The PDK used here is ASAP7 with modified .lib files: the timing, capacitance and power values were changed, while the .lef, .gds and wire RC files are unchanged. All results below are for the modified .lib, and differ from what the original PDK gives.

==> src/rtl/mlp_result_reader.sv <==
// mlp_result_reader: starts the MLP, waits for done, reads each picture's scores and emits argmax per picture.
// Define RESULT_READER_SCORE_EN to add res_score_o carrying the winning score.
module mlp_result_reader #(
  parameter int MAX_NUMBER_PIC = 10,
  parameter int NUM_CLASS      = 10,
  parameter int DATA_W         = 16,
  parameter int Y_BASE         = 0,
  parameter int TIMEOUT_W      = 20
) (
  input  logic                     clk,
  input  logic                     rst_n,
  input  logic                     run_i,
  output logic                     busy_o,
  output logic                     start_o,
  input  logic                     done_intr_i,
  output logic                     y_en_o,
  output logic [9:0]               y_addr_o,
  input  logic signed [DATA_W-1:0] y_data_i,
  output logic                     res_valid_o,
  input  logic                     res_ready_i,
  output logic [3:0]               res_class_o,
  output logic [3:0]               res_pic_o,
  output logic                     err_timeout_o,
  output logic                     all_done_o
`ifdef RESULT_READER_SCORE_EN
  ,
  output logic signed [DATA_W-1:0] res_score_o
`endif
);
  typedef enum logic [2:0] {IDLE, START, WAIT, READ, EMIT, FIN, TOUT} state_t;
  state_t state_q, state_d;
  logic [3:0] pic_q, pic_d, k_q, k_d, rd_k_q, cls_q, cls_d;
  logic [9:0] addr_q, addr_d;
  logic rd_vld_q, done_prev_q, valid_q, valid_d, err_q, err_d;
  logic [TIMEOUT_W-1:0] wd_q, wd_d, wd_inc;
  logic signed [DATA_W-1:0] max_q, max_d;
  logic edge_seen, last_k, take;

  function automatic logic [9:0] pic_addr(input logic [3:0] p);
    return 10'(Y_BASE + int'(p) * NUM_CLASS);
  endfunction

  assign edge_seen = done_intr_i && !done_prev_q;
  assign last_k    = k_q == 4'(NUM_CLASS - 1);
  assign wd_inc    = wd_q + 1'b1;
  // Data returned for index k is compared the cycle after its read; k=0 seeds the running max.
  assign take      = rd_vld_q && (rd_k_q == 4'd0 || y_data_i > max_q);

  always_comb begin
    state_d = state_q;
    pic_d   = pic_q;
    k_d     = k_q;
    addr_d  = addr_q;
    valid_d = valid_q;
    err_d   = err_q;
    wd_d    = wd_q;
    max_d   = take ? y_data_i : max_q;
    cls_d   = take ? rd_k_q : cls_q;
    unique case (state_q)
      IDLE:  if (run_i) begin
        state_d = START;
        err_d   = 1'b0;
      end
      START: begin
        state_d = WAIT;
        wd_d    = '0;
      end
      WAIT:  if (edge_seen) begin
        state_d = READ;
        pic_d   = 4'd0;
        k_d     = 4'd0;
        addr_d  = pic_addr(4'd0);
      end else if (&wd_inc) begin
        state_d = TOUT;
        err_d   = 1'b1;
      end else wd_d = wd_inc;
      READ:  begin
        k_d     = last_k ? 4'd0 : k_q + 4'd1;
        addr_d  = addr_q + 10'd1;
        state_d = last_k ? EMIT : READ;
      end
      EMIT:  if (!valid_q) valid_d = 1'b1;
      else if (res_ready_i) begin
        valid_d = 1'b0;
        if (pic_q == 4'(MAX_NUMBER_PIC - 1)) state_d = FIN;
        else begin
          state_d = READ;
          pic_d   = pic_q + 4'd1;
          addr_d  = pic_addr(pic_q + 4'd1);
        end
      end
      default: state_d = IDLE;
    endcase
  end

  always_ff @(posedge clk or negedge rst_n) begin
    if (!rst_n) begin
      state_q     <= IDLE;
      pic_q       <= '0;
      k_q         <= '0;
      rd_k_q      <= '0;
      cls_q       <= '0;
      addr_q      <= '0;
      rd_vld_q    <= 1'b0;
      done_prev_q <= 1'b0;
      valid_q     <= 1'b0;
      err_q       <= 1'b0;
      wd_q        <= '0;
      max_q       <= '0;
    end else begin
      state_q     <= state_d;
      pic_q       <= pic_d;
      k_q         <= k_d;
      rd_k_q      <= k_q;
      cls_q       <= cls_d;
      addr_q      <= addr_d;
      rd_vld_q    <= state_q == READ;
      done_prev_q <= done_intr_i;
      valid_q     <= valid_d;
      err_q       <= err_d;
      wd_q        <= wd_d;
      max_q       <= max_d;
    end
  end

  assign busy_o        = state_q != IDLE;
  assign start_o       = state_q == START;
  assign y_en_o        = state_q == READ;
  assign y_addr_o      = y_en_o ? addr_q : 10'd0;
  assign res_valid_o   = valid_q;
  assign res_class_o   = cls_q;
  assign res_pic_o     = pic_q;
  assign err_timeout_o = err_q;
  assign all_done_o    = state_q == FIN;
`ifdef RESULT_READER_SCORE_EN
  assign res_score_o   = max_q;
`endif
endmodule

==> config.mk <==
export PLATFORM = asap7
export DESIGN_NAME = mlp_result_reader
export DESIGN_NICKNAME = d
export VERILOG_FILES = /design/src/rtl/mlp_result_reader.sv
export SDC_FILE = /design/constraint.sdc
export NUM_CORES = 1
export LEC_CHECK = 0
export BUFFER_PORTS_ARGS = -buffer_cell BUFx4_ASAP7_75t_R
export CAP_MARGIN = 20
export CORE_AREA = 2.5 2.5 17.8 13.5
export CORNER = WC
export CTS_CLUSTER_SIZE = 12
export DETAILED_ROUTE_END_ITERATION = 16
export DIE_AREA = 0 0 20.3 16
export PLACE_DENSITY = 0.64
export SLEW_MARGIN = 20
export SYNTH_ARGS = -nofsm -noshare
export SYNTH_HDL_FRONTEND = slang
export SYNTH_SLANG_ARGS = --single-unit
export WC_NLDM_LIB_FILES = /design/modified/asap7sc7p5t_AO_RVT_SS_nldm_211120.lib /design/modified/asap7sc7p5t_INVBUF_RVT_SS_nldm_220122.lib /design/modified/asap7sc7p5t_OA_RVT_SS_nldm_211120.lib /design/modified/asap7sc7p5t_SIMPLE_RVT_SS_nldm_211120.lib /design/modified/asap7sc7p5t_SEQ_RVT_SS_nldm_220123.lib
==> constraint.sdc <==
# times in ps, capacitances in fF
create_clock -name clk -period 1520 [get_ports clk]
set_clock_uncertainty 20 [all_clocks]
set_input_delay 304 -clock clk [delete_from_list [all_inputs] [get_ports clk]]
set_output_delay 304 -clock clk [all_outputs]
set_load 1 [all_outputs]
==> asap7_excerpts/config.mk <==
# Excerpt of asap7/config.mk
# A value set with ?= is a default, which the design's own settings replace.
export DONT_USE_CELLS          = *x1p*_ASAP7* *xp*_ASAP7*
export DONT_USE_CELLS          += SDF* ICG*
export MIN_ROUTING_LAYER       ?= M2
export MIN_CLK_ROUTING_LAYER   ?= M4
export MAX_ROUTING_LAYER       ?= M7
==> asap7_excerpts/tech.lef <==
# Excerpt of asap7/lef/asap7_tech_1x_201209.lef
LAYER M1
  TYPE ROUTING ;
  DIRECTION VERTICAL ;
  PITCH 0.036 ;
  WIDTH 0.018 ;
END M1
LAYER M2
  TYPE ROUTING ;
  DIRECTION HORIZONTAL ;
  WIDTH 0.018 ;
  PITCH 0.045 0.036 ;
END M2
LAYER M3
  TYPE ROUTING ;
  DIRECTION VERTICAL ;
  PITCH 0.036 ;
  WIDTH 0.018 ;
END M3
LAYER M4
  TYPE ROUTING ;
  DIRECTION HORIZONTAL ;
  PITCH 0.048 ;
  WIDTH 0.024 ;
END M4
LAYER M5
  TYPE ROUTING ;
  DIRECTION VERTICAL ;
  PITCH 0.048 ;
  WIDTH 0.024 ;
END M5
LAYER M6
  TYPE ROUTING ;
  DIRECTION HORIZONTAL ;
  PITCH 0.064 ;
  WIDTH 0.032 ;
END M6
LAYER M7
  TYPE ROUTING ;
  DIRECTION VERTICAL ;
  PITCH 0.064 ;
  WIDTH 0.032 ;
  TYPE ROUTING ;
  DIRECTION VERTICAL ;
END M7
# Excerpt of asap7/lef/asap7sc7p5t_28_R_1x_220121a.lef
SITE asap7sc7p5t
  CLASS CORE ;
  SIZE 0.054 BY 0.270 ;
END asap7sc7p5t
==> asap7_excerpts/setRC.tcl <==
# Excerpt of asap7/setRC.tcl
# Resistance in kohm and capacitance in fF, per um of wire. Final timing uses extracted values instead.
set_layer_rc -layer M2 -resistance 4.62311E-02 -capacitance 1.84542E-01
set_layer_rc -layer M3 -resistance 3.63251E-02 -capacitance 1.53955E-01
set_layer_rc -layer M4 -resistance 2.03083E-02 -capacitance 1.89434E-01
set_layer_rc -layer M5 -resistance 1.93005E-02 -capacitance 1.71593E-01
set_layer_rc -layer M6 -resistance 1.18619E-02 -capacitance 1.76146E-01
set_layer_rc -layer M7 -resistance 1.25311E-02 -capacitance 1.47030E-01
set_wire_rc -signal -resistance 3.23151E-02 -capacitance 1.73323E-01
set_wire_rc -clock -resistance 5.13971E-02 -capacitance 1.44549E-01
==> asap7_excerpts/modified/cells.lib <==
/* modified .lib (not the original values) */
/* An excerpt, not the whole library; the values are the modified ones that the flow read. It holds,
   for a selection of cell families, the type with the most total area after synthesis of the first
   run. Some cells of the worst setup path after synthesis of the first run are included. Delay
   tables are given for some arcs of that path, cut to the rows and columns near its slews and
   loads. The other tables are samples, cut to their first index points. All files have the units
   and conditions of the first. Other cells, attributes and tables are omitted. */
/* /design/modified/asap7sc7p5t_AO_RVT_SS_nldm_211120.lib (modified) */
library (asap7sc7p5t_AO_RVT_SS_nldm_211120) {
  delay_model : table_lookup;
  capacitive_load_unit (1,ff);
  leakage_power_unit : "1pW";
  time_unit : "1ps";
  voltage_unit : "1V";
  nom_voltage : 0.63;
  lu_table_template (delay_template_7x7_x1) {
    variable_1 : input_net_transition;
    variable_2 : total_output_net_capacitance;
  }
  cell (AO21x1_ASAP7_75t_R) {
    area : 0.08748;
    leakage_power () {
      value : 1930.64;
    }
    pin (Y) {
      direction : output;
      function : "(A1 * A2) + (B)";
      timing () {
        related_pin : "A1";
        timing_sense : positive_unate;
        timing_type : combinational;
        cell_rise (delay_template_7x7_x1) {
          index_1 ("5, 10, 20");
          index_2 ("0.72, 1.44, 2.88");
          values ( \
            "23.5492, 28.5603, 37.7927", \
            "24.7543, 29.7684, 38.9994", \
            "27.0851, 32.0664, 41.3005" \
          );
        }
      }
    }
    pin (A1) {
      direction : input;
      capacitance : 0.442475;
    }
    pin (A2) {
      direction : input;
      capacitance : 0.454297;
    }
    pin (B) {
      direction : input;
      capacitance : 0.455061;
    }
  }
}
/* /design/modified/asap7sc7p5t_INVBUF_RVT_SS_nldm_220122.lib (modified) */
library (asap7sc7p5t_INVBUF_RVT_SS_nldm_211120) {
  lu_table_template (delay_template_7x7_x1) {
    variable_1 : input_net_transition;
    variable_2 : total_output_net_capacitance;
  }
  cell (BUFx2_ASAP7_75t_R) {
    area : 0.0729;
    leakage_power () {
      value : 1433.28;
    }
    pin (Y) {
      direction : output;
      function : "A";
      timing () {
        related_pin : "A";
        timing_sense : positive_unate;
        timing_type : combinational;
        cell_fall (delay_template_7x7_x1) {
          index_1 ("10, 20, 40");
          index_2 ("2.88, 5.76, 11.52");
          values ( \
            "37.7116, 46.4926, 62.5614", \
            "41.7438, 50.513, 66.6102", \
            "49.5565, 58.2909, 74.2211" \
          );
        }
      }
    }
    pin (A) {
      direction : input;
      capacitance : 0.420395;
    }
  }
  cell (INVx1_ASAP7_75t_R) {
    area : 0.04374;
    leakage_power () {
      value : 735.444;
    }
    pin (Y) {
      direction : output;
      function : "!A";
      timing () {
        related_pin : "A";
        timing_sense : negative_unate;
        timing_type : combinational;
        cell_fall (delay_template_7x7_x1) {
          index_1 ("20, 40, 80, 160");
          index_2 ("1.44, 2.88");
          values ( \
            "18.9895, 26.6846", \
            "25.8869, 35.1166", \
            "35.4804, 48.4306", \
            "48.2568, 66.1016" \
          );
        }
      }
    }
    pin (A) {
      direction : input;
      capacitance : 0.671369;
    }
  }
}
/* /design/modified/asap7sc7p5t_OA_RVT_SS_nldm_211120.lib (modified) */
library (asap7sc7p5t_OA_RVT_SS_nldm_211120) {
  lu_table_template (delay_template_7x7_x1) {
    variable_1 : input_net_transition;
    variable_2 : total_output_net_capacitance;
  }
  power_lut_template (power_template_7x7_x1) {
    variable_1 : input_transition_time;
    variable_2 : total_output_net_capacitance;
  }
  cell (OA21x2_ASAP7_75t_R) {
    area : 0.10206;
    leakage_power () {
      value : 3444.04;
    }
    pin (Y) {
      direction : output;
      function : "(A1 * B) + (A2 * B)";
      timing () {
        related_pin : "A1";
        timing_sense : positive_unate;
        timing_type : combinational;
        cell_rise (delay_template_7x7_x1) {
          index_1 ("5, 10, 20");
          index_2 ("1.44, 2.88");
          values ( \
            "23.8559, 28.4396", \
            "25.0654, 29.6555", \
            "27.7928, 32.3609" \
          );
        }
      }
      internal_power () {
        related_pin : "B";
        when : "(!A1 * A2)";
        rise_power (power_template_7x7_x1) {
          index_1 ("5, 10, 20");
          index_2 ("1.44, 2.88");
          values ( \
            "0.152796, 0.159508", \
            "0.150658, 0.157134", \
            "0.147047, 0.152911" \
          );
        }
      }
    }
    pin (A1) {
      direction : input;
      capacitance : 0.656646;
    }
    pin (A2) {
      direction : input;
      capacitance : 0.694943;
    }
    pin (B) {
      direction : input;
      capacitance : 0.680458;
    }
  }
}
/* /design/modified/asap7sc7p5t_SIMPLE_RVT_SS_nldm_211120.lib (modified) */
library (asap7sc7p5t_SIMPLE_RVT_SS_nldm_211120) {
  lu_table_template (delay_template_7x7_x1) {
    variable_1 : input_net_transition;
    variable_2 : total_output_net_capacitance;
  }
  power_lut_template (power_template_7x7_x1) {
    variable_1 : input_transition_time;
    variable_2 : total_output_net_capacitance;
  }
  cell (AND2x2_ASAP7_75t_R) {
    area : 0.08748;
    leakage_power () {
      value : 1468;
    }
    pin (Y) {
      direction : output;
      function : "(A * B)";
      timing () {
        related_pin : "B";
        timing_sense : positive_unate;
        timing_type : combinational;
        cell_rise (delay_template_7x7_x1) {
          index_1 ("40, 80");
          index_2 ("1.44, 2.88, 5.76");
          values ( \
            "28.5828, 32.7025, 39.9974", \
            "35.3091, 39.5504, 46.9853" \
          );
        }
      }
    }
    pin (A) {
      direction : input;
      capacitance : 0.572795;
    }
    pin (B) {
      direction : input;
      capacitance : 0.627697;
    }
  }
  cell (MAJx2_ASAP7_75t_R) {
    area : 0.13122;
    leakage_power () {
      value : 2475.4;
    }
    pin (Y) {
      direction : output;
      function : "(A * B) + (A * C) + (B * C)";
      timing () {
        related_pin : "A";
        timing_sense : positive_unate;
        timing_type : combinational;
        cell_rise (delay_template_7x7_x1) {
          index_1 ("5, 10, 20");
          index_2 ("1.44, 2.88, 5.76");
          values ( \
            "19.3431, 22.9357, 29.157", \
            "20.2736, 23.8562, 30.0851", \
            "22.2238, 25.7985, 32.0156" \
          );
        }
      }
    }
    pin (A) {
      direction : input;
      capacitance : 0.622586;
    }
    pin (B) {
      direction : input;
      capacitance : 1.17178;
    }
    pin (C) {
      direction : input;
      capacitance : 0.988536;
    }
  }
  cell (NAND2x1_ASAP7_75t_R) {
    area : 0.08748;
    leakage_power () {
      value : 662.935;
    }
    pin (Y) {
      direction : output;
      function : "(!A) + (!B)";
      timing () {
        related_pin : "A";
        timing_sense : negative_unate;
        timing_type : combinational;
        cell_rise (delay_template_7x7_x1) {
          index_1 ("5, 10");
          index_2 ("0.72, 1.44, 2.88");
          values ( \
            "11.1712, 14.7134, 21.6486", \
            "12.3983, 15.9709, 22.9349" \
          );
        }
      }
      internal_power () {
        related_pin : "B";
        rise_power (power_template_7x7_x1) {
          index_1 ("5, 10, 20");
          index_2 ("0.72, 1.44");
          values ( \
            "0.130061, 0.134129", \
            "0.124719, 0.129813", \
            "0.120571, 0.123319" \
          );
        }
      }
    }
    pin (A) {
      direction : input;
      capacitance : 1.10988;
    }
    pin (B) {
      direction : input;
      capacitance : 1.10933;
    }
  }
  cell (NOR2x1_ASAP7_75t_R) {
    area : 0.08748;
    leakage_power () {
      value : 892.67;
    }
    pin (Y) {
      direction : output;
      function : "(!A * !B)";
      timing () {
        related_pin : "A";
        timing_sense : negative_unate;
        timing_type : combinational;
        cell_rise (delay_template_7x7_x1) {
          index_1 ("5, 10");
          index_2 ("0.72, 1.44");
          values ( \
            "12.1319, 16.1775", \
            "13.5518, 17.6274" \
          );
        }
      }
    }
    pin (A) {
      direction : input;
      capacitance : 0.846185;
    }
    pin (B) {
      direction : input;
      capacitance : 0.860089;
    }
  }
  cell (OR3x1_ASAP7_75t_R) {
    area : 0.08748;
    leakage_power () {
      value : 1069.55;
    }
    pin (Y) {
      direction : output;
      function : "(A) + (B) + (C)";
      timing () {
        related_pin : "B";
        timing_sense : positive_unate;
        timing_type : combinational;
        cell_fall (delay_template_7x7_x1) {
          index_1 ("40, 80");
          index_2 ("1.44, 2.88, 5.76");
          values ( \
            "47.1804, 54.8219, 68.0178", \
            "53.7434, 61.6585, 74.9632" \
          );
        }
      }
    }
    pin (A) {
      direction : input;
      capacitance : 0.549179;
    }
    pin (B) {
      direction : input;
      capacitance : 0.510903;
    }
    pin (C) {
      direction : input;
      capacitance : 0.511424;
    }
  }
  cell (TIEHIx1_ASAP7_75t_R) {
    area : 0.04374;
    leakage_power () {
      value : 1.02695;
    }
    pin (H) {
      direction : output;
      function : "1";
    }
  }
  cell (XOR2x2_ASAP7_75t_R) {
    area : 0.16038;
    leakage_power () {
      value : 3126.95;
    }
    pin (Y) {
      direction : output;
      function : "(A * !B) + (!A * B)";
      timing () {
        related_pin : "A";
        timing_sense : positive_unate;
        timing_type : combinational;
        when : "!B";
        cell_rise (delay_template_7x7_x1) {
          index_1 ("5, 10, 20");
          index_2 ("1.44, 2.88");
          values ( \
            "34.6644, 41.0715", \
            "36.1929, 42.5863", \
            "38.8259, 45.2192" \
          );
        }
      }
    }
    pin (A) {
      direction : input;
      capacitance : 0.711694;
    }
    pin (B) {
      direction : input;
      capacitance : 0.756971;
    }
  }
}
/* /design/modified/asap7sc7p5t_SEQ_RVT_SS_nldm_220123.lib (modified) */
library (asap7sc7p5t_SEQ_RVT_SS_nldm_220123) {
  lu_table_template (delay_template_7x7) {
    variable_1 : input_net_transition;
    variable_2 : total_output_net_capacitance;
  }
  power_lut_template (passive_power_template_7x1) {
    variable_1 : input_transition_time;
  }
  cell (DFFASRHQNx1_ASAP7_75t_R) {
    area : 0.37908;
    leakage_power () {
      value : 5125.62;
    }
    pin (QN) {
      direction : output;
      function : "IQN";
      timing () {
        related_pin : "CLK";
        timing_sense : non_unate;
        timing_type : rising_edge;
        cell_rise (delay_template_7x7) {
          index_1 ("5, 10");
          index_2 ("0.72, 1.44");
          values ( \
            "46.0008, 50.9606", \
            "47.1244, 52.0931" \
          );
        }
      }
    }
    pin (CLK) {
      direction : input;
      capacitance : 0.399263;
      internal_power () {
        when : "(!D * !RESETN * !SETN * !QN)";
        rise_power (passive_power_template_7x1) {
          index_1 ("5, 10");
          values ( \
            "0.152833, 0.151701" \
          );
        }
      }
    }
    pin (D) {
      direction : input;
      capacitance : 0.485586;
    }
    pin (RESETN) {
      direction : input;
      capacitance : 0.647703;
    }
    pin (SETN) {
      direction : input;
      capacitance : 0.944297;
    }
    ff (IQN,IQNN) {
      clear : "!SETN";
      clocked_on : "CLK";
      next_state : "!D";
      preset : "!RESETN";
    }
  }
}
# results with the modified .lib
Use of the excerpt's cells after synthesis of the first run:

Cells by type
* DFFASRHQNx1: count 69, area of all instances 26.157 µm²
* OA21x2: count 42, area of all instances 4.287 µm²
* NAND2x1: count 45, area of all instances 3.937 µm²
* AO21x1: count 29, area of all instances 2.537 µm²
* XOR2x2: count 14, area of all instances 2.245 µm²
* OR3x1: count 22, area of all instances 1.925 µm²
* BUFx2: count 26, area of all instances 1.895 µm²
* INVx1: count 43, area of all instances 1.881 µm²
* AND2x2: count 18, area of all instances 1.575 µm²
* NOR2x1: count 13, area of all instances 1.137 µm²
* MAJx2: count 4, area of all instances 0.525 µm²
* TIEHIx1: count 1, area of all instances 0.044 µm²
* other types (23): count 128, area of all instances 14.930 µm²
* total: count 454, area of all instances 63.073 µm²

Cell delays on the worst setup path before layout of the first run:

OpenSTA, ideal clock, no wires.

* path kind: flip-flop to output port
* launch clock arrival: 0.0 ps

Arc by arc
* DFFASRHQNx1: timing arc CLK to QN, transitions rise to rise, input transition 0.0 ps, load capacitance 0.42 fF, arc delay 42.8 ps
* BUFx2: timing arc A to Y, transitions rise to rise, input transition 15.3 ps, load capacitance 5.63 fF, arc delay 47.4 ps
* INVx1: timing arc A to Y, transitions rise to fall, input transition 50.4 ps, load capacitance 1.45 fF, arc delay 28.5 ps
* BUFx2: timing arc A to Y, transitions fall to fall, input transition 29.6 ps, load capacitance 6.23 fF, arc delay 55.5 ps
* OR3x1: timing arc B to Y, transitions fall to fall, input transition 42.0 ps, load capacitance 3.32 fF, arc delay 57.2 ps
* INVx1: timing arc A to Y, transitions fall to rise, input transition 37.5 ps, load capacitance 0.81 fF, arc delay 22.4 ps
* BUFx2: timing arc A to Y, transitions rise to rise, input transition 25.8 ps, load capacitance 4.39 fF, arc delay 46.9 ps
* BUFx2: timing arc A to Y, transitions rise to rise, input transition 41.1 ps, load capacitance 6.60 fF, arc delay 60.7 ps
* AND2x2: timing arc B to Y, transitions rise to rise, input transition 58.1 ps, load capacitance 1.00 fF, arc delay 30.4 ps

* arrival time: 391.7 ps
* data required time: 1196.0 ps
* setup slack: 804.3 ps

# results with the modified .lib
==> tab_implementation.tex, run 1 <==
\begin{tabular}{lr}
\hline
Metric & Value \\
\hline
\multicolumn{2}{l}{\textbf{Outcome}} \\
\quad Run status & complete, no violations \\
\multicolumn{2}{l}{\textbf{Layout}} \\
\quad Area Overhead vs Synth & 16.0\% \\
\quad Final core utilization & 0.445 \\
\quad Number of nets in the final layout & 570 \\
\quad Proportion of layout cells with a drive suffix above 1 & 0.303 \\
\quad Layout Cells excl Fill & $\sim$630 \\
\quad Antenna diodes & 0 \\
\quad Filler cell count & 829 \\
\quad Final design instance area without fill & approximately 73 um\^{}2 \\
\multicolumn{2}{l}{\textbf{Critical path}} \\
\quad Reg2Reg Depth & 9 \\
\quad Required time reported for the critical path endpoint & around 1200 ps \\
\quad End of the worst register-to-register path & wd\_q[3] \\
\quad Kind of critical path & reg2out \\
\quad Reg-to-Reg Start & wd\_q[9] \\
\quad Crit. Startpoint & state\_q[2] \\
\quad Worst setup EP type & primary output \\
\quad Critical path data arrival time & $\sim$640 ps \\
\quad Element type at the critical path start & flop \\
\quad Maximum fanout encountered on the critical timing path & 14 \\
\quad Setup slack of the worst register-to-register path & 927 ps \\
\quad Worst setup path endpoint & y\_addr\_o[5] \\
\multicolumn{2}{l}{\textbf{Timing}} \\
\quad Max frequency & around 1000 MHz \\
\quad Pins Over Slew Limit & 0 \\
\quad RSZ-0062 raised after global routing & no \\
\quad Hold slack & 37.1 ps \\
\quad Share of the clock period used by the worst path & 0.635 \\
\quad Setup-violating endpoint count in the final report & 0 \\
\quad Worst-case setup margin in the final layout & 555 ps \\
\quad Hold violation total from the final report & 0 \\
\quad Normalized max-slew margin & 0.460 \\
\quad Min Clock Period, post-route & 965 ps \\
\quad Setup TNS & 0 ps \\
\quad Transition time at the pin with the least slew margin & 173 ps \\
\multicolumn{2}{l}{\textbf{Clock tree}} \\
\quad Post-CTS Setup Inserts & 0 \\
\quad Cell at the root of the clock tree & BUFx4\_ASAP7\_75t\_R \\
\quad Clock buffer count from CTS & 9 \\
\quad TritonCTS clock tree & done \\
\quad Insertion delay to the later sink of the worst-skew pair & 102 ps \\
\quad Buffer depth of the longest clock path & 2 \\
\quad Clock slew at reported path FFs & approximately 34 ps \\
\quad Hold\_buf cts & 0 \\
\quad Number of levels in the clock H-tree & 3 \\
\quad Clock Sinks & 69 \\
\quad Total of cells resized after clock tree synthesis & 0 \\
\multicolumn{2}{l}{\textbf{Floorplanning}} \\
\quad Y dimension of the die & 16 um \\
\quad Width of the die & 20.3 um \\
\quad Initial core utilization & 0.384 \\
\quad Placeable core area & 164 um\^{}2 \\
\quad Top-level port count & 45 \\
\quad Count of standard-cell rows & 40 \\
\quad DIE AREA & about 320 um\^{}2 \\
\multicolumn{2}{l}{\textbf{Global route}} \\
\quad Maximum number of pins on one net before global-route repair & 51 \\
\quad Number of global-route vias before repair & 4054 \\
\quad Total global routing overflow & 0 \\
\quad GRT Resource Usage Total & 0.0487 \\
\quad First-pass GRT wire length & 2.09 mm \\
\multicolumn{2}{l}{\textbf{Power}} \\
\quad Fraction of power consumed by sequential logic & 0.289 \\
\quad Logic gate share of total power & 0.548 \\
\quad Switching component of the power & between 0.08 and 0.09 mW \\
\quad Power Density & 2570 nW/um\^{}2 \\
\quad Internal power consumption & 0.107 mW \\
\quad Lkg Pwr & 794 nW \\
\quad Overall power of the completed layout & 0.188 mW \\
\quad Switching power as a share of total power & 0.428 \\
\quad Clock Power Share & 0.163 \\
\quad Max rail drop VDD & approximately 1300 uV \\
\multicolumn{2}{l}{\textbf{Synth}} \\
\quad Yosys top cell by area & DFFASRHQNx1\_ASAP7\_75t\_R \\
\quad Yosys reg bits & 69 \\
\quad Cells after synthesis & 454 \\
\quad Total number of yosys warnings & 1 \\
\quad Share of the yosys chip area belonging to registers & 0.415 \\
\quad Avg Synthesized Cell Area & around 0.14 um\^{}2 \\
\quad Netlist area before placement & 63.1 um\^{}2 \\
\quad Share of the synthesized area in the top cell type & 0.415 \\
\quad Yosys cell types & 35 \\
\quad Dominant cells by area after synthesis & DFFASRHQNx1\_ASAP7\_75t\_R 41\%, OA21x2\_ASAP7\_75t\_R 6.8\%, NAND2x1\_ASAP7\_75t\_R 6.2\% \\
\multicolumn{2}{l}{\textbf{Place}} \\
\quad HPWL after DPL & 961 um \\
\quad Placed Area & 70.5 um\^{}2 \\
\quad Final weighted congestion in routability-driven placement & 0.533 \\
\quad Cell count after placement & 614 \\
\quad Worst setup timing slack at the placement stage & 671 ps \\
\quad Count of buffers inserted at the top-level ports & 44 \\
\multicolumn{2}{l}{\textbf{Drt}} \\
\quad Detailed-route vias per instance & between 7 and 8 \\
\quad Remaining antenna violation count & 0 \\
\quad DRC marker count from the first detailed-route iteration & 142 \\
\quad Wire length per cell & 2.05 um \\
\quad Length of the first detailed-routing pass in iterations & 4 \\
\quad Via count & 4556 \\
\quad WL final & 1.30 mm \\
\quad Post-route DRC violation count & 0 \\
\multicolumn{2}{l}{\textbf{Job}} \\
\quad Number of max-capacitance violations reported & 0 \\
\multicolumn{2}{l}{\textbf{Worst hold path}} \\
\quad Class of the worst hold path & reg2reg \\
\hline
\end{tabular}
[synthesized netlist by cell type]
master,number
AND2x2_ASAP7_75t_R,18
AND3x1_ASAP7_75t_R,12
AND4x1_ASAP7_75t_R,6
AND5x1_ASAP7_75t_R,3
AO21x1_ASAP7_75t_R,29
AO221x1_ASAP7_75t_R,7
AO22x1_ASAP7_75t_R,12
AO32x1_ASAP7_75t_R,10
AOI21x1_ASAP7_75t_R,4
AOI221x1_ASAP7_75t_R,1
AOI22x1_ASAP7_75t_R,1
BUFx2_ASAP7_75t_R,26
BUFx3_ASAP7_75t_R,8
BUFx6f_ASAP7_75t_R,2
DFFASRHQNx1_ASAP7_75t_R,69
INVx1_ASAP7_75t_R,43
MAJx2_ASAP7_75t_R,4
NAND2x1_ASAP7_75t_R,45
NOR2x1_ASAP7_75t_R,13
NOR3x1_ASAP7_75t_R,1
OA211x2_ASAP7_75t_R,3
OA21x2_ASAP7_75t_R,42
OA221x2_ASAP7_75t_R,1
OA22x2_ASAP7_75t_R,1
OA31x2_ASAP7_75t_R,1
OAI21x1_ASAP7_75t_R,18
OAI22x1_ASAP7_75t_R,5
OR2x2_ASAP7_75t_R,12
OR3x1_ASAP7_75t_R,22
OR4x1_ASAP7_75t_R,11
OR5x1_ASAP7_75t_R,5
TIEHIx1_ASAP7_75t_R,1
XNOR2x1_ASAP7_75t_R,1
XNOR2x2_ASAP7_75t_R,3
XOR2x2_ASAP7_75t_R,14
[layout by cell type, fill, tap and decap left out, drive strengths merged, types with 13 or more instances in the layout]
| cell | netlist | layout |
|---|---|---|
| DFFASRHQN | 69 | 69 |
| TIEHI | 1 | 69 |
| BUF | 36 | 64 |
| INV | 43 | 47 |
| NAND2 | 45 | 45 |
| OA21 | 42 | 42 |
| AO21 | 29 | 29 |
| OR3 | 22 | 22 |
| AND2 | 18 | 18 |
| OAI21 | 18 | 18 |
| XOR2 | 14 | 14 |
| NOR2 | 13 | 13 |
[area by class of cell]
cell class | instances | area, um^2 | share of cell area
multi-input combinational | 305 | 32.1 | 0.439
sequential | 69 | 26.2 | 0.358
timing repair buffer | 52 | 5.80 | 0.0793
tie | 69 | 3.02 | 0.0413
tap | 80 | 2.33 | 0.0319
inverter | 43 | 1.88 | 0.0257
clock buffer | 12 | 1.56 | 0.0213
clock inverter | 4 | 0.277 | 0.00379
[registers in the layout, indices dropped and copies added, names as in the netlist]
register and count:
wd_q 20, addr_q 10, max_q 16, done_prev_q 1, res_pic_o 4, rd_k_q 4, res_valid_o 1, state_q 3
res_class_o 4, err_timeout_o 1, rd_vld_q 1, k_q 4
[power groups by stage]
stage               sequential [mW]  clock [mW]  combinational (mW)
floorplan                    0.0480           0              0.0957
global placement             0.0548           0              0.0993
detailed placement           0.0550           0               0.102
CTS                          0.0544      0.0313               0.102
global route                 0.0557      0.0326               0.108
finish                       0.0544      0.0307               0.103
[worst min path at each step]
| stage | slack [ps] | end | start | cells after the start |
|---|---|---|---|---|
| final | 37 | k_q[3] | k_q[3] | 1 |
| after global routing | 40 | k_q[3] | k_q[3] | 1 |
| after CTS | 37 | k_q[3] | k_q[3] | 1 |
| after detailed placement | 37 | k_q[3] | k_q[3] | 1 |
| after global placement | 37 | k_q[3] | k_q[3] | 1 |
| after floorplan | 35 | k_q[3] | k_q[3] | 1 |
[critical path, cell delays in order (launching register included)]
cell and delay (ps):
DFFASRHQNx1_ASAP7_75t_R 84, INVx1_ASAP7_75t_R 90, OR3x1_ASAP7_75t_R 108, INVx1_ASAP7_75t_R 80, BUFx4f_ASAP7_75t_R 63, BUFx3_ASAP7_75t_R 44
AND2x2_ASAP7_75t_R 24, BUFx4_ASAP7_75t_R 42
[metal layers]
layer	vias up	wire length (um)	GRT usage
M7	-	0	0
M6	0	0	0
M5	0	16	0.00753
M4	25	151	0.0261
M3	246	588	0.0873
M2	2588	545	0.118
M1	1697	-	-
[cells by family (layout without fill, tap and decap cells)]
| group | Yosys count | in the layout | share of synthesized area |
|---|---|---|---|
| DFF | 69 | 69 | 0.415 |
| adders and majority gates | 4 | 4 | 0.00832 |
| and+or+nand+nor | 148 | 148 | 0.214 |
| xor gates and xnor gates | 18 | 18 | 0.0460 |
| buffers and inverters | 79 | 111 | 0.0756 |
| AOI/OAI and AO/OA | 135 | 135 | 0.241 |
| other | 1 | 69 | 0.000693 |
Note: power is estimated with default switching activity, not from simulation.
==> inputs of run 2 (changes only) <==
Clock period 1520 ps to 905 ps, I/O delays scaled along.
# results with the modified .lib
==> run 2 against run 1 <==
Against the previous run: routed wire length is 1.1% higher; first-iteration DRC count is 4.9% lower; global-route usage increased by 0.071 points; worst hold slack gained 0.59 ps; die area unchanged; non-clock buffer count fell by 2; flip-flop and latch count unchanged; critical path depth unchanged; worst setup slack worse by 480 ps; via count is 0.66% higher; critical path type unchanged; largest power group unchanged.
==> tab_implementation.tex, run 2 (synthesis gave the netlist of run 1 again) <==
\begin{tabular}{lr}
\hline
Metric & Value \\
\hline
\multicolumn{2}{l}{\textbf{Clock tree}} \\
\quad TritonCTS clock tree & done \\
\quad Clock Sinks & 69 \\
\quad Post-CTS Setup Inserts & 0 \\
\quad Clock slew at reported path FFs & 34 ps \\
\quad Number of levels in the clock H-tree & 3 \\
\quad Hold\_buf cts & 0 \\
\quad Insertion delay to the later sink of the worst-skew pair & 102 ps \\
\quad Clock buffer count from CTS & 9 \\
\quad Total of cells resized after clock tree synthesis & 0 \\
\quad Buffer depth of the longest clock path & 2 \\
\quad Cell at the root of the clock tree & BUFx4\_ASAP7\_75t\_R \\
\multicolumn{2}{l}{\textbf{Drt}} \\
\quad Wire length per cell & around 2.1 um \\
\quad Via count & 4586 \\
\quad Remaining antenna violation count & 0 \\
\quad Post-route DRC violation count & 0 \\
\quad Detailed-route vias per instance & 7.26 \\
\quad WL final & $\sim$1.3 mm \\
\quad DRC marker count from the first detailed-route iteration & 135 \\
\quad Length of the first detailed-routing pass in iterations & 4 \\
\multicolumn{2}{l}{\textbf{Layout}} \\
\quad Registers with the most flip-flops & wd\_q x20, max\_q x16, addr\_q x10 \\
\quad Flip-flop count of the largest register after layout & 20 \\
\quad Top library cells by usage in the layout, fill and taps aside & 69 x DFFASRHQNx1\_ASAP7\_75t\_R, 69 x TIEHIx1\_ASAP7\_75t\_R, 53 x BUFx4\_ASAP7\_75t\_R, 45 x NAND2x1\_ASAP7\_75t\_R, 43 x INVx1\_ASAP7\_75t\_R \\
\quad Antenna diodes & 0 \\
\quad Number of nets in the final layout & 568 \\
\quad Final core utilization & 0.441 \\
\quad Register with the most flip-flops & wd\_q \\
\quad Area Overhead vs Synth & 15.0\% \\
\quad Proportion of layout cells with a drive suffix above 1 & 0.301 \\
\quad Filler cell count & 807 \\
\multicolumn{2}{l}{\textbf{Power}} \\
\quad Overall power of the completed layout & 0.313 mW \\
\quad Lkg Pwr & 785 nW \\
\quad Max rail drop VDD & 1680 uV \\
\quad Power Density & 4310 nW/um\^{}2 \\
\multicolumn{2}{l}{\textbf{Place}} \\
\quad Final weighted congestion in routability-driven placement & 0.556 \\
\quad Count of buffers inserted at the top-level ports & between 40 and 50 \\
\quad HPWL after DPL & just under 1 mm \\
\multicolumn{2}{l}{\textbf{Critical path}} \\
\quad End of the worst register-to-register path & addr\_q[3] \\
\quad Setup slack of the worst register-to-register path & 334 ps \\
\quad Reg2Reg Depth & 7 \\
\quad Kind of critical path & reg2out \\
\quad Crit. Startpoint & state\_q[2] \\
\quad Reg-to-Reg Start & state\_q[2] \\
\quad Required time reported for the critical path endpoint & between 700 and 800 ps \\
\quad Element type at the critical path start & flop \\
\quad Worst setup EP type & primary output \\
\quad Critical path data arrival time & 632 ps \\
\quad Maximum fanout encountered on the critical timing path & 14 \\
\multicolumn{2}{l}{\textbf{Global route}} \\
\quad Global-route track usage on M3 & 0.0857 \\
\quad M4 Use GR & 0.0265 \\
\quad First-pass GRT wire length & 2.11 mm \\
\quad Total global routing overflow & 0 \\
\quad Most Used Layer, Global Route & M2 \\
\quad Fraction of M2 tracks used by global routing & 0.119 \\
\quad GRT Resource Usage Total & 0.0494 \\
\quad Maximum number of pins on one net before global-route repair & 40 \\
\quad Number of global-route vias before repair & just over 4000 \\
\multicolumn{2}{l}{\textbf{Timing}} \\
\quad Transition time at the pin with the least slew margin & 196 ps \\
\quad Min Clock Period, post-route & 833 ps \\
\quad Setup-violating endpoint count in the final report & 0 \\
\quad Normalized max-slew margin & 0.387 \\
\quad Max frequency & 1200 MHz \\
\quad Pins Over Slew Limit & 0 \\
\quad Share of the clock period used by the worst path & 0.921 \\
\quad Hold violation total from the final report & 0 \\
\quad RSZ-0062 raised after global routing & no \\
\quad Setup TNS & 0 ps \\
\multicolumn{2}{l}{\textbf{Floorplanning}} \\
\quad DIE AREA & 325 um\^{}2 \\
\quad Count of standard-cell rows & 40 \\
\quad Y dimension of the die & 16 um \\
\quad Placeable core area & 164 um\^{}2 \\
\quad Top-level port count & 45 \\
\quad Initial core utilization & 0.384 \\
\quad Width of the die & 20.3 um \\
\multicolumn{2}{l}{\textbf{Worst hold path}} \\
\quad Startpoint of the tightest hold check path & k\_q[3] \\
\quad End of the worst hold path & k\_q[3] \\
\quad Class of the worst hold path & reg2reg \\
\quad Hold Crit Depth & 1 \\
\multicolumn{2}{l}{\textbf{Outcome}} \\
\quad Run status & complete, no violations \\
\multicolumn{2}{l}{\textbf{Job}} \\
\quad Number of max-capacitance violations reported & 0 \\
\hline
\end{tabular}
## run 2: power by group
| part | switching, mW | leakage (nW) | total [mW] | internal [mW] |
|---|---|---|---|---|
| clock network | 0.0238 | 22.1 | 0.0484 | 0.0246 |
| logic | 0.0823 | 573 | 0.173 | 0.0903 |
| registers | 0.0277 | 189 | 0.0912 | 0.0634 |
## run 2: per-stage QoR
stage               worst slack (ps)  cell area [um^2]  hold slack [ps]  std cells
CTS                             73.4              72.2             37.4        630
detailed placement               185              70.5             37.2        614
global route                    43.9              72.5             38.4        632
floorplan                        312              66.0             34.7        522
finish                          71.9              72.5             37.7        632
global placement                 201              70.2             37.4        612
## run 2: metal layers
metal | share of wire | up-vias | routed length, um
M7 | 0 | - | 0
M6 | 0.00076 | 0 | 1
M5 | 0.020 | 2 | 26
M4 | 0.12 | 30 | 157
M3 | 0.45 | 282 | 590
M2 | 0.41 | 2579 | 540
M1 | - | 1693 | -
## run 2: worst max-delay path by stage
stage | endpoint | slack (ps) | depth (start not counted)
after floorplan | y_addr_o[1] | 312 | 8
after global placement | y_en_o | 201 | 4
after detailed placement | y_en_o | 185 | 4
after CTS | y_en_o | 73 | 4
after global routing | y_addr_o[4] | 44 | 7
final | y_addr_o[4] | 72 | 7
## run 2: worst max-delay path, stage by stage, from the launching register on
cell	delay, ps
DFFASRHQNx1_ASAP7_75t_R	84
INVx1_ASAP7_75t_R	90
OR3x1_ASAP7_75t_R	110
INVx1_ASAP7_75t_R	82
BUFx6f_ASAP7_75t_R	57
BUFx6f_ASAP7_75t_R	37
AND2x2_ASAP7_75t_R	23
BUFx4_ASAP7_75t_R	42
## run 2: area by class of cell
| class | instances | area (um^2) | share of cell area |
|---|---|---|---|
| timing repair buffer | 50 | 5.31 | 0.0732 |
| inverter | 43 | 1.88 | 0.0259 |
| sequential | 69 | 26.2 | 0.361 |
| tap | 80 | 2.33 | 0.0322 |
| clock inverter | 3 | 0.175 | 0.00241 |
| multi-input combinational | 305 | 32.1 | 0.443 |
| clock buffer | 13 | 1.53 | 0.0211 |
| tie | 69 | 3.02 | 0.0416 |
